$ cat config.mk
export PLATFORM = ihp-sg13g2
export DESIGN_NAME = writeback_arbiter
export DESIGN_NICKNAME = d
export VERILOG_FILES = /design/src/rtl/writeback_pkg.sv /design/src/rtl/writeback_fifo.sv /design/src/rtl/writeback_arbiter.sv
export SDC_FILE = /design/constraint.sdc
export NUM_CORES = 1
export LEC_CHECK = 0
export BUFFER_PORTS_ARGS = -buffer_cell sg13g2_buf_2
export CAP_MARGIN = 10
export CORE_ASPECT_RATIO = 1.1
export CORE_UTILIZATION = 50
export CTS_CLUSTER_DIAMETER = 150
export DETAILED_ROUTE_END_ITERATION = 10
export GPL_ROUTABILITY_DRIVEN = 1
export GPL_TIMING_DRIVEN = 0
export PLACE_DENSITY = 0.78
export SYNTH_ARGS = -nofsm -noshare
export SYNTH_HDL_FRONTEND = slang
export SYNTH_SLANG_ARGS = --single-unit
$ cat constraint.sdc
create_clock -name clk -period 3.35 [get_ports clk]
set_clock_uncertainty 0.1 [all_clocks]
set_input_delay 0.67 -clock clk [delete_from_list [all_inputs] [get_ports clk]]
set_output_delay 0.67 -clock clk [all_outputs]
set_load 0.03 [all_outputs]
$ cat src/rtl/writeback_pkg.sv
// Shared types and default widths for the register-file writeback arbiter.
package writeback_pkg;

    localparam int DATABITWIDTH_DEF    = 16;
    localparam int REGADDRBITWIDTH_DEF = 4;
    localparam int SOURCECOUNT_DEF     = 4;
    localparam int BUFFERDEPTH_DEF     = 2;

    localparam int SRCIDXBITWIDTH = $clog2(SOURCECOUNT_DEF);

    typedef struct packed {
        logic [REGADDRBITWIDTH_DEF-1:0] RegAddr;
        logic [DATABITWIDTH_DEF-1:0]    Data;
    } wb_entry_t;

endpackage

$ cat src/rtl/writeback_fifo.sv
// Per-source result FIFO; push and pop may coincide, gated by clk_en, sync reset.
module writeback_fifo #(
    parameter int ENTRYBITWIDTH = 20,
    parameter int DEPTH         = 2
) (
    input  logic                     clk,
    input  logic                     clk_en,
    input  logic                     sync_rst,
    input  logic                     push,
    input  logic                     pop,
    input  logic [ENTRYBITWIDTH-1:0] pushEntry,
    output logic [ENTRYBITWIDTH-1:0] headEntry,
    output logic [$clog2(DEPTH):0]   count,
    output logic                     empty,
    output logic                     full
);

    localparam int PTRW = $clog2(DEPTH);
    localparam int CNTW = PTRW + 1;

    logic [ENTRYBITWIDTH-1:0] mem [DEPTH];
    logic [PTRW-1:0]          wrPtr;
    logic [PTRW-1:0]          rdPtr;
    logic                     doPush;
    logic                     doPop;

    assign empty     = (count == '0);
    assign full      = (count == CNTW'(DEPTH));
    assign headEntry = mem[rdPtr];
    assign doPush    = push && !full;
    assign doPop     = pop && !empty;

    always_ff @(posedge clk) begin
        if (sync_rst) begin
            wrPtr <= '0;
            rdPtr <= '0;
            count <= '0;
        end else if (clk_en) begin
            if (doPush) begin
                mem[wrPtr] <= pushEntry;
                wrPtr      <= wrPtr + 1'b1;
            end
            if (doPop) begin
                rdPtr <= rdPtr + 1'b1;
            end
            case ({doPush, doPop})
                2'b10:   count <= count + 1'b1;
                2'b01:   count <= count - 1'b1;
                default: count <= count;
            endcase
        end
    end

endmodule

$ cat src/rtl/writeback_arbiter.sv
// Round-robin arbiter sharing the register-file write port among buffered result sources.
module writeback_arbiter
    import writeback_pkg::*;
#(
    parameter int DATABITWIDTH    = DATABITWIDTH_DEF,
    parameter int REGADDRBITWIDTH = REGADDRBITWIDTH_DEF,
    parameter int SOURCECOUNT     = SOURCECOUNT_DEF,
    parameter int BUFFERDEPTH     = BUFFERDEPTH_DEF
) (
    input  logic                                   clk,
    input  logic                                   clk_en,
    input  logic                                   sync_rst,
    input  logic [SOURCECOUNT-1:0]                 Src_Valid,
    output logic [SOURCECOUNT-1:0]                 Src_Ready,
    input  logic [SOURCECOUNT*REGADDRBITWIDTH-1:0] Src_RegAddr,
    input  logic [SOURCECOUNT*DATABITWIDTH-1:0]    Src_Data,
    output logic                                   Write_En,
    output logic [REGADDRBITWIDTH-1:0]             Write_Address,
    output logic [DATABITWIDTH-1:0]                Write_Data,
    output logic [$clog2(SOURCECOUNT)-1:0]         Write_Source,
    output logic                                   CongestionStall
);

    localparam int SRCW = $clog2(SOURCECOUNT);
    localparam int ENTW = REGADDRBITWIDTH + DATABITWIDTH;
    localparam int CNTW = $clog2(BUFFERDEPTH) + 1;

    logic [SOURCECOUNT-1:0] srcPush;
    logic [SOURCECOUNT-1:0] srcPop;
    logic [SOURCECOUNT-1:0] srcEmpty;
    logic [SOURCECOUNT-1:0] srcFull;
    logic [ENTW-1:0]        headEntry [SOURCECOUNT];
    logic [CNTW-1:0]        srcCount  [SOURCECOUNT];
    logic [SRCW-1:0]        rrPtr;
    logic [SRCW-1:0]        winner;
    logic [SRCW-1:0]        rrNext;
    logic                   anyPending;

    // First requester at or after ptr, wrapping modulo SOURCECOUNT.
    function automatic logic [SRCW-1:0] rrPick(input logic [SOURCECOUNT-1:0] req,
                                               input logic [SRCW-1:0]        ptr);
        int   idx;
        logic found;
        rrPick = ptr;
        found  = 1'b0;
        for (int k = 0; k < SOURCECOUNT; k++) begin
            idx = (int'(ptr) + k) % SOURCECOUNT;
            if (!found && req[idx]) begin
                rrPick = idx[SRCW-1:0];
                found  = 1'b1;
            end
        end
    endfunction

    assign anyPending      = ~&srcEmpty;
    assign winner          = rrPick(~srcEmpty, rrPtr);
    assign rrNext          = (winner == SRCW'(SOURCECOUNT - 1)) ? '0 : winner + 1'b1;
    assign CongestionStall = |srcFull;

    for (genvar i = 0; i < SOURCECOUNT; i++) begin : g_src
        assign Src_Ready[i] = (srcCount[i] != CNTW'(BUFFERDEPTH));
        assign srcPush[i]   = Src_Valid[i] && Src_Ready[i];
        assign srcPop[i]    = anyPending && (winner == SRCW'(i));

        writeback_fifo #(
            .ENTRYBITWIDTH(ENTW),
            .DEPTH        (BUFFERDEPTH)
        ) u_fifo (
            .clk      (clk),
            .clk_en   (clk_en),
            .sync_rst (sync_rst),
            .push     (srcPush[i]),
            .pop      (srcPop[i]),
            .pushEntry({Src_RegAddr[i*REGADDRBITWIDTH +: REGADDRBITWIDTH],
                        Src_Data[i*DATABITWIDTH +: DATABITWIDTH]}),
            .headEntry(headEntry[i]),
            .count    (srcCount[i]),
            .empty    (srcEmpty[i]),
            .full     (srcFull[i])
        );
    end

    // Address/data/source hold through idle cycles; only the strobe drops.
    always_ff @(posedge clk) begin
        if (sync_rst) begin
            Write_En      <= 1'b0;
            Write_Address <= '0;
            Write_Data    <= '0;
            Write_Source  <= '0;
            rrPtr         <= '0;
        end else if (clk_en) begin
            if (anyPending) begin
                Write_En                    <= 1'b1;
                {Write_Address, Write_Data} <= headEntry[winner];
                Write_Source                <= winner;
                rrPtr                       <= rrNext;
            end else begin
                Write_En <= 1'b0;
            end
        end
    end

endmodule

==> run metrics, run 1 <==
gr usage total 9.35%; post-detailed-routing wire length 36.2 mm; min-delay worst type reg2reg; Max-cap violations 0; actual slew at the worst max-slew pin 0.337 ns; Reg clk slew, reported paths 0.03 ns; Die Y 235 um; Root Driver buf_8; fin nets 1334; CP startpoint kind flop; global-route wire length before repair 54.1 mm; clk buf depth 3; Critical Path Fanout Max 8; final-report max-slew violation count 0; post-synthesis xor/xnor area fraction 0.800%; sequential share of power 53.6%; H-tree levels 2; Switch Pwr 1.81 mW; cell area after synthesis 18100 um2; vias in the first global route 7434; Crit path required time 3.43 ns; mux contribution to synthesized area 22.1%; grt ovf 0; Port Buf Inserts 111; largest family of logic cells by synthesized area multiplexers; yosys warns 1; CTS Hold Bufs 0; commonest cells after routing, fill and taps aside mux2_1, dfrbpq_1, tiehi; Metal2 Wirelength 19.1 mm; die area 50800 um2; share of cells above drive strength 1 15.7%; Pre-antenna DRT Iters 5; RSZ-0062 raised after global routing false; largest net degree at the start of global routing 9; Final setup viols 0; most common library cell in the layout ignoring fill and taps mux2_1; post-route ant nets 0; pins over their fanout limit 0; sw frac 21.9%; synthesis-to-layout area growth 23.8%; Max Clk Rate 445 MHz; internal power consumption 6.46 mW; TritonCTS buffer count 31; Slew headroom 86.6%; Pwr Density 368 nW/um2; CP Capture Point Write_Data[14]; antenna violations before repair 0; leak pwr 978 nW; Core Footprint 35600 um2; sequential cell area fraction in the yosys report 55.4%; final core occ 63.1%; status finished, final reports clean; # rows 52; post-DR wirelength/cell 29.0 um; io pins 115; clock sinks 205; # DRC 0; FF-to-FF path depth 12; Simple-Gate Fraction of Synth Area 7.41%; n_taps 0; vias per cell 5.66; Setup crit start g_src[1].u_fifo.count[1]; dpl hpwl 29.3 mm; CP Data Arrival Time 2.32 ns; FF-to-FF End Write_Data[14]; CTS tree built; fillers 1710; Logic pwr share 21.8%; worst IR drop on VDD 0.00432 V; WL Metal4 1.24 mm; 1st-iter DRT viols 333; top_reg_cell synth dfrbpq_1; reg-to-reg slack, setup 1.10 ns; Synth cell types 34; DR WL Metal3 15.9 mm; post-CTS setup buffer count 0; Worst setup EP type flop; Final Hold Violating Endpoints 0; Setup TNS Final 0 ns; post_cts resized 0; DIE WIDTH 217 um; Initial Utilization 51.0%; post-synthesis compound-gate area fraction 9.80%; Vias 7067; max layer used Metal5; power share of the clock group 24.6%; #FFs+latches synth 205; Synth Area per Inst 21.5 um2; Final min period 2.25 ns; gp weighted congestion 0.510; FF-to-FF Start g_src[1].u_fifo.count[1]; antenna cell count 0; kind of critical path reg2reg; crit share post-route 67.1%; gate count after technology mapping 842; Clock Latency Late Sink 0.30 ns
==> sequential cells by signal (all words and copies together) (netlist names), named ones only <==
register            count
Write_Address           4
g_src.u_fifo.wrPtr      4
g_src.u_fifo.rdPtr      4
Write_Data             16
Write_Source            2
g_src.u_fifo.count      8
g_src.u_fifo.mem      160
rrPtr                   2
Write_En                1
==> worst max-delay path, stage by stage, from the launching register on <==
cell,delay [ns]
dfrbpq_1,0.20
buf_16,0.09
buf_1,0.15
nor2_2,0.20
a21oi_1,0.11
o21ai_1,0.11
buf_2,0.18
buf_8,0.11
buf_1,0.28
buf_2,0.18
buf_1,0.17
a21o_1,0.17
a21oi_1,0.07
==> cell usage after synthesis, types with 6 or more instances <==
library cell	n	area [um2]
nand3_1	10	90.7
nand4_1	6	65.3
a21o_1	17	216
a221oi_1	16	232
xor2_1	10	145
nor2_1	30	218
nor4_1	7	76.2
nor2b_1	45	408
a21oi_1	86	780
buf_1	28	203
o21ai_1	57	517
nand2_1	17	123
buf_2	32	290
mux2_1	210	3810
buf_4	7	102
nand2b_1	9	81.6
inv_1	10	54.4
dfrbpq_1	205	10000
==> per-stage QoR <==
stage | hold WS [ns] | worst slack, ns | power (mW) | std cells | area, um2
floorplan | 0.197 | 1.67 | 5.68 | 1046 | 19600
global placement | 0.189 | 1.34 | 6.14 | 1157 | 20600
detailed placement | 0.198 | 1.15 | 6.25 | 1214 | 21000
CTS | 0.206 | 1.13 | 8.29 | 1248 | 22400
global route | 0.222 | 0.976 | 8.59 | 1248 | 22400
finish | 0.208 | 1.10 | 8.27 | 1248 | 22400
==> metal layers <==
metal,GRT usage [%],vias to the layer above
Metal5,0,-
Metal4,0.0962,6
Metal3,14.6,193
Metal2,23.8,3076
Metal1,-,3792
==> final cells by class <==
cell class | count | area (um2) | area share (%)
flip-flops and latches | 205 | 10000 | 44.7
plain buffers | 72 | 757 | 3.37
multi-input cells | 553 | 7270 | 32.4
inverters | 11 | 61.7 | 0.275
tie cells | 205 | 1490 | 6.63
repair buffers | 168 | 1420 | 6.33
clock buffers | 34 | 1410 | 6.29
==> kinds of logic after synthesis <==
kind of cell	after synthesis
buffers and inverters	83
AND/OR/NAND/NOR	149
AO/OA/AOI/OAI	179
other	1
multiplexers	215
flip-flops	205
XOR/XNOR	10
==> worst min path at each step <==
stage / startpoint / end / slack, ns / cells past startpoint
5_1_grt: g_src[1].u_fifo.mem[1][2] / g_src[1].u_fifo.mem[1][2] / 0.22 / 1
4_1_cts: Write_Source[1] / Write_Source[1] / 0.21 / 2
3_5_place_dp: Write_Source[1] / Write_Source[1] / 0.20 / 2
2_1_floorplan: g_src[0].u_fifo.mem[0][0] / g_src[0].u_fifo.mem[0][0] / 0.20 / 1
3_3_place_gp: Write_Source[1] / Write_Source[1] / 0.19 / 2
6_report: Write_Source[0] / Write_Source[0] / 0.21 / 2
==> power by group through the flow <==
stage               combinational [mW]  clock, mW  sequential (mW)
global placement                  1.70          0             4.44
floorplan                         1.24          0             4.43
global route                      1.96       2.14             4.48
finish                            1.80       2.04             4.43
detailed placement                1.79          0             4.46
CTS                               1.80       2.05             4.44
(Power assumes the default switching activity.)
==> run 2: changes to the inputs <==
==> constraint.sdc (replaced) <==
create_clock -name clk -period 2.2 [get_ports clk]
set_clock_uncertainty 0.1 [all_clocks]
set_input_delay 0.44 -clock clk [delete_from_list [all_inputs] [get_ports clk]]
set_output_delay 0.44 -clock clk [all_outputs]
set_load 0.03 [all_outputs]
==> run 2 against run 1 <==
  * Hold slack lost 0.0012 ns
  * Register-to-register slack worse by 0.96 ns
  * Non-clock buffer count grew 2
  * Combinational power grew 53%
  * Global-route usage hardly changed
  * Sequential power increased by 52%
==> run metrics, run 2 (synthesis gave the netlist of run 1 again) <==
Root Driver buf_8; Critical Path Fanout Max 8 (unchanged); WP buf/inv 7 (unchanged); Pre-antenna DRT Iters 5 (unchanged); Crit path largest cell delay 0.23 ns (-0.05 ns); clk buf depth 3 (unchanged); final-report max-slew violation count 0 (unchanged); final core occ 63.2% (about the same); antenna violations before repair 0 (unchanged); post-route ant nets 0 (unchanged); biggest regs g_src.u_fifo.mem x160, Write_Data x16, g_src.u_fifo.count x8; WL Metal4 1.18 mm (-4.6%); Crit path required time 2.28 ns (-1.15 ns); # DRC 0 (unchanged); crit share post-route 93.5% (+26 points); TritonCTS buffer count 31 (unchanged); worst IR drop on VDD 0.00656 V (+52%); antenna cell count 0 (unchanged); vias in the first global route 7432 (-0.027%); DIE WIDTH 217 um (unchanged); H-tree levels 2 (unchanged); reg-to-reg slack, setup 0.14 ns (-0.96 ns); # rows 52 (unchanged); FF-to-FF Start g_src[1].u_fifo.count[1]; hold path startpoint Write_Source[0]; Clock Latency Late Sink 0.30 ns (about the same); Largest Register g_src.u_fifo.mem; FF-to-FF End Write_Data[14]; die area 50800 um2 (unchanged); gp weighted congestion 0.510 (unchanged); min-delay worst type reg2reg; clock sinks 205 (unchanged); post-detailed-routing wire length 36.3 mm (+0.10%); WHS Endpoint Write_Source[0]; io pins 115 (unchanged); Max Clk Rate 486 MHz (+9.3%); actual slew at the worst max-slew pin 0.329 ns (-0.00782 ns); Final Hold Violating Endpoints 0 (unchanged); DR WL Metal3 15.9 mm (about the same); Final setup viols 0 (unchanged); most used cell, CP buf_2; global-route wire length before repair 54.1 mm (about the same); vias per cell 5.67 (+0.19%); Reg clk slew, reported paths 0.03 ns (about the same); Port Buf Inserts 111 (unchanged); kind of critical path reg2reg; Die Y 235 um (unchanged); Core Footprint 35600 um2 (unchanged); largest net degree at the start of global routing 9 (unchanged); Vias 7092 (+0.35%); status finished, final reports clean; RSZ-0062 raised after global routing false; synthesis-to-layout area growth 23.9% (about the same); CP startpoint kind flop; pins over their fanout limit 0 (unchanged); n_taps 0 (unchanged); post-DR wirelength/cell 29.0 um (about the same); number of flip-flops in the largest register 160 (unchanged); Hold Path Depth 2 (unchanged); CP Data Arrival Time 2.13 ns (-0.19 ns); leak pwr 977 nW (about the same); commonest cells after routing, fill and taps aside mux2_1, dfrbpq_1, tiehi; Metal2 Wirelength 19.2 mm (+0.49%); dpl hpwl 29.3 mm (unchanged); FF-to-FF path depth 12 (unchanged); Crit-path slowest cell nor4_2; Min Hold Slack 0.207 ns (-0.00119 ns); Power Total 12.6 mW (+52%); cell breakdown of the critical path buf_16 -> buf_1 -> nor4_2 -> o21ai_1 -> o21ai_1 -> buf_2 -> buf_8 -> buf_2 -> buf_2 -> buf_1 -> a21o_1 -> a21oi_1; Worst setup EP type flop; gr usage total 9.35% (about the same); 1st-iter DRT viols 372 (+12%); Pwr Density 561 nW/um2 (+52%); Initial Utilization 51.0% (unchanged); most common library cell in the layout ignoring fill and taps mux2_1; Slew headroom 86.9% (+0.31 points); CTS tree built; crit-path leading delay family buffers and inverters; grt ovf 0 (unchanged); fin nets 1336 (+0.15%); WP depth 12 (unchanged); Max-cap violations 0 (unchanged); Final min period 2.06 ns (-0.192 ns); share of cells above drive strength 1 15.8% (+0.055 points)
-- run 2: cell types whose count changed in the layout (fill, tap and decap cells not counted), sizes merged --
cell and delta:
buf +2
-- run 2: worst max path at each step --
stage	slack, ns	from	endpoint
finish	0.14	g_src[1].u_fifo.count[1]	Write_Data[14]
global route	0.01	g_src[1].u_fifo.count[1]	Write_Data[14]
CTS	0.12	g_src[1].u_fifo.count[1]	Write_Data[14]
detailed placement	-0.005	g_src[1].u_fifo.count[1]	Write_Data[14]
global placement	0.42	clk_en	g_src[0].u_fifo.mem[0][0]
floorplan	0.75	sync_rst	g_src[0].u_fifo.mem[0][10]
-- run 2: layer usage --
metal	GRT usage, %	part of all wire, %
Metal5	0	0.036
Metal4	0.0962	3.3
Metal2	23.8	53
Metal3	14.6	44
-- run 2: report_power, final --
group / total (mW) / switching [mW] / internal [mW]
Combinational: 2.76 / 1.35 / 1.40
Sequential: 6.75 / 0.353 / 6.40
Clock: 3.10 / 1.06 / 2.04
-- run 2: what timing repair did --
action,4_1_cts,5_1_grt
gates resized for setup,1,0
hold buffers,0,0
hold endpoints to repair,0,0
pin swaps,0,1
setup buffers,0,2
endpoints found under the setup margin,6,5
-- run 2: metrics by stage --
| step | TNS [ns] | instance area (um2) | setup slack (ns) | instances |
|---|---|---|---|---|
| after floorplan | 0 | 19600 | 0.754 | 1046 |
| after global placement | 0 | 20600 | 0.422 | 1157 |
| after detailed placement | -0.00468 | 21000 | -0.00468 | 1214 |
| after CTS | 0 | 22500 | 0.119 | 1248 |
| after global routing | 0 | 22500 | 0.0114 | 1250 |
| final | 0 | 22500 | 0.144 | 1250 |
-- run 2: layout make-up --
type / count / area, um2
Buffer: 72 / 757
Clock buffer: 34 / 1410
Fill cell: 1707 / 13100
Inverter: 11 / 61.7
Multi-Input combinational cell: 553 / 7270
Sequential cell: 205 / 10000
Tie cell: 205 / 1490
Timing Repair Buffer: 170 / 1440
-- run 2: tightest hold or removal path: cells and delay by family, from the launching register on --
family / cells / cell delay, ns
compound gates: 1 / 0.06
flops: 1 / 0.18
simple gates: 1 / 0.04
==> run 3: changes to the inputs <==
--- a/config.mk
+++ b/config.mk
@@ -13,7 +13,8 @@
 export DETAILED_ROUTE_END_ITERATION = 10
 export GPL_ROUTABILITY_DRIVEN = 1
 export GPL_TIMING_DRIVEN = 0
-export PLACE_DENSITY = 0.78
+export HOLD_SLACK_MARGIN = 0.1
+export PLACE_DENSITY = 0.81
 export SYNTH_ARGS = -nofsm -noshare
 export SYNTH_HDL_FRONTEND = slang
 export SYNTH_SLANG_ARGS = --single-unit
==> constraint.sdc (replaced) <==
create_clock -name clk -period 1.7 [get_ports clk]
set_clock_uncertainty 0.1 [all_clocks]
set_input_delay 0.34 -clock clk [delete_from_list [all_inputs] [get_ports clk]]
set_output_delay 0.34 -clock clk [all_outputs]
set_load 0.03 [all_outputs]
==> run 3 against run 2 <==
  * Maximum frequency is 24% higher
  * Register-to-register slack worse by 0.11 ns
  * Count of clock-buffer cells in the layout did not move
  * Core utilization is 1.4 points higher
  * First-iteration DRC count up 23%
  * Critical path depth shrank 1
  * Via count increased by 2.9%
  * Power is 33% higher
==> run metrics, run 3 (synthesis gave the netlist of run 1 again) <==
status finished, final reports clean; Crit path largest cell delay 0.23 ns (about the same); Crit-path slowest cell or4_1; Max Clk Rate 601 MHz (+24%); Port Buf Inserts 111 (unchanged); most common library cell in the layout ignoring fill and taps mux2_1; WP buf/inv 5 (-2); synthesis-to-layout area growth 26.6%; most used cell, CP buf_8; gp weighted congestion 0.499 (-2.1%); cell area after layout 23000 um2 (+2.2%); CTS tree built; commonest cells after routing, fill and taps aside mux2_1, tiehi, dfrbpq_1; Initial Utilization 51.0% (unchanged); final-report max-slew violation count 0 (unchanged); antenna violations before repair 0 (unchanged); TritonCTS buffer count 31 (unchanged); antenna cell count 0 (unchanged); Worst setup EP type flop; Metal3 usage 14.5% (-0.11 points); CP startpoint kind flop; final worst setup slack 0.0366 ns (-0.107 ns); Largest Register g_src.u_fifo.mem; Pre-antenna DRT Iters 5 (unchanged); pins over their fanout limit 0 (unchanged); global-route wire length before repair 55.1 mm (+1.8%); Metal2 Use GR 23.7% (-0.087 points); 1st-iter DRT viols 457 (+23%); # DRC 0 (unchanged); post-route ant nets 0 (unchanged); clock sinks 205 (unchanged); die area 50800 um2 (unchanged); Final min period 1.66 ns (-0.393 ns); Reg clk slew, reported paths 0.03 ns (about the same); post-detailed-routing wire length 36.9 mm (+1.8%); dpl hpwl 29.2 mm (-0.31%); n_taps 0 (unchanged); # rows 52 (unchanged); cell breakdown of the critical path buf_8 -> buf_8 -> or4_1 -> o21ai_1 -> o21ai_1 -> buf_4 -> buf_8 -> buf_1 -> mux2_1 -> a221oi_1 -> nor3_1; post-DR wirelength/cell 29.1 um (+0.43%); dpl cell area 21000 um2 (unchanged); io pins 115 (unchanged); biggest regs g_src.u_fifo.mem x160, Write_Data x16, g_src.u_fifo.count x8; number of flip-flops in the largest register 160 (unchanged); Pwr Density 728 nW/um2 (+30%); RSZ-0062 raised after global routing true; Slew headroom 87.7% (+0.80 points); actual slew at the worst max-slew pin 0.309 ns (-0.0199 ns); grt ovf 0 (unchanged); DIE WIDTH 217 um (unchanged); fin nets 1353 (+1.3%); Final setup viols 0 (unchanged); Vias 7300 (+2.9%); Max-cap violations 0 (unchanged); share of cells above drive strength 1 19.0% (+3.3 points); Core Footprint 35600 um2 (unchanged); Root Driver buf_8; GRT busiest layer Metal2; vias per cell 5.76 (+1.6%); Critical Path Fanout Max 8 (unchanged); clk buf depth 3 (unchanged); Metal4 usage 0.866% (+0.77 points); CP Data Arrival Time 1.74 ns (-0.39 ns); largest net degree at the start of global routing 9 (unchanged); gr usage total 9.46% (+0.12 points); crit-path leading delay family buffers and inverters; H-tree levels 2 (unchanged); Clock Latency Late Sink 0.30 ns (about the same); final core occ 64.6% (+1.4 points); Die Y 235 um (unchanged); Setup TNS Final 0 ns (unchanged); worst IR drop on VDD 0.00857 V (+30%); kind of critical path reg2reg; Min Hold Slack 0.138 ns (-0.0690 ns); crit share post-route 97.8% (+4.4 points); min-delay worst type in2reg; leak pwr 965 nW (-1.3%); Crit path required time 1.78 ns (-0.50 ns); Final Hold Violating Endpoints 0 (unchanged); vias in the first global route 7665 (+3.1%); Place WS -0.452 ns (-0.447 ns)
run 3: cell types whose count changed in the layout (fill, tap and decap cells not counted), sizes merged:
cell         delta
dlygate4sd3     +1
buf            +16
run 3: what timing repair did:
item | 4_1_cts | 5_1_grt
setup endpoints to repair | 94 | 114
setup buffers | 9 | 12
gates resized for setup | 34 | 37
hold buffers | 0 | 1
pin swaps | 9 | 15
endpoints found under the hold margin | 0 | 1
run 3: layout make-up:
cell class                      instances  area (um2)
Fill cell                            1638       12600
Buffer                                 69         782
Sequential cell                       205       10000
Multi-Input combinational cell        553        7340
Tie cell                              205        1490
Clock buffer                           34        1410
Inverter                               11        61.7
Timing Repair Buffer                  190        1840
run 3: worst paths after layout:
path,to,from,slack [ns],cells after the start
max,Write_Data[15],g_src[2].u_fifo.count[1],0.04,11
min reg2reg,Write_Source[1],Write_Source[1],0.20,2
min,g_src[3].u_fifo.mem[0][14],Src_Data[62],0.14,2
max reg2reg,Write_Data[15],g_src[2].u_fifo.count[1],0.04,11
run 3: power breakdown:
group / total (mW) / switching [mW] / internal, mW
registers: 8.74 / 0.466 / 8.28
logic: 3.96 / 1.84 / 2.12
clock network: 4.02 / 1.38 / 2.64
run 3: layer usage:
metal / routed length (um) / vias up
Metal1: - / 3830
Metal3: 15600 / 235
Metal5: 77 / -
Metal2: 19400 / 3224
Metal4: 1780 / 11
run 3: metrics by stage:
stage,instances,power [mW]
final,1267,16.7
after global routing,1267,17.3
after CTS,1257,16.5
after detailed placement,1214,12.3
after global placement,1157,12.1
after floorplan,1046,11.2
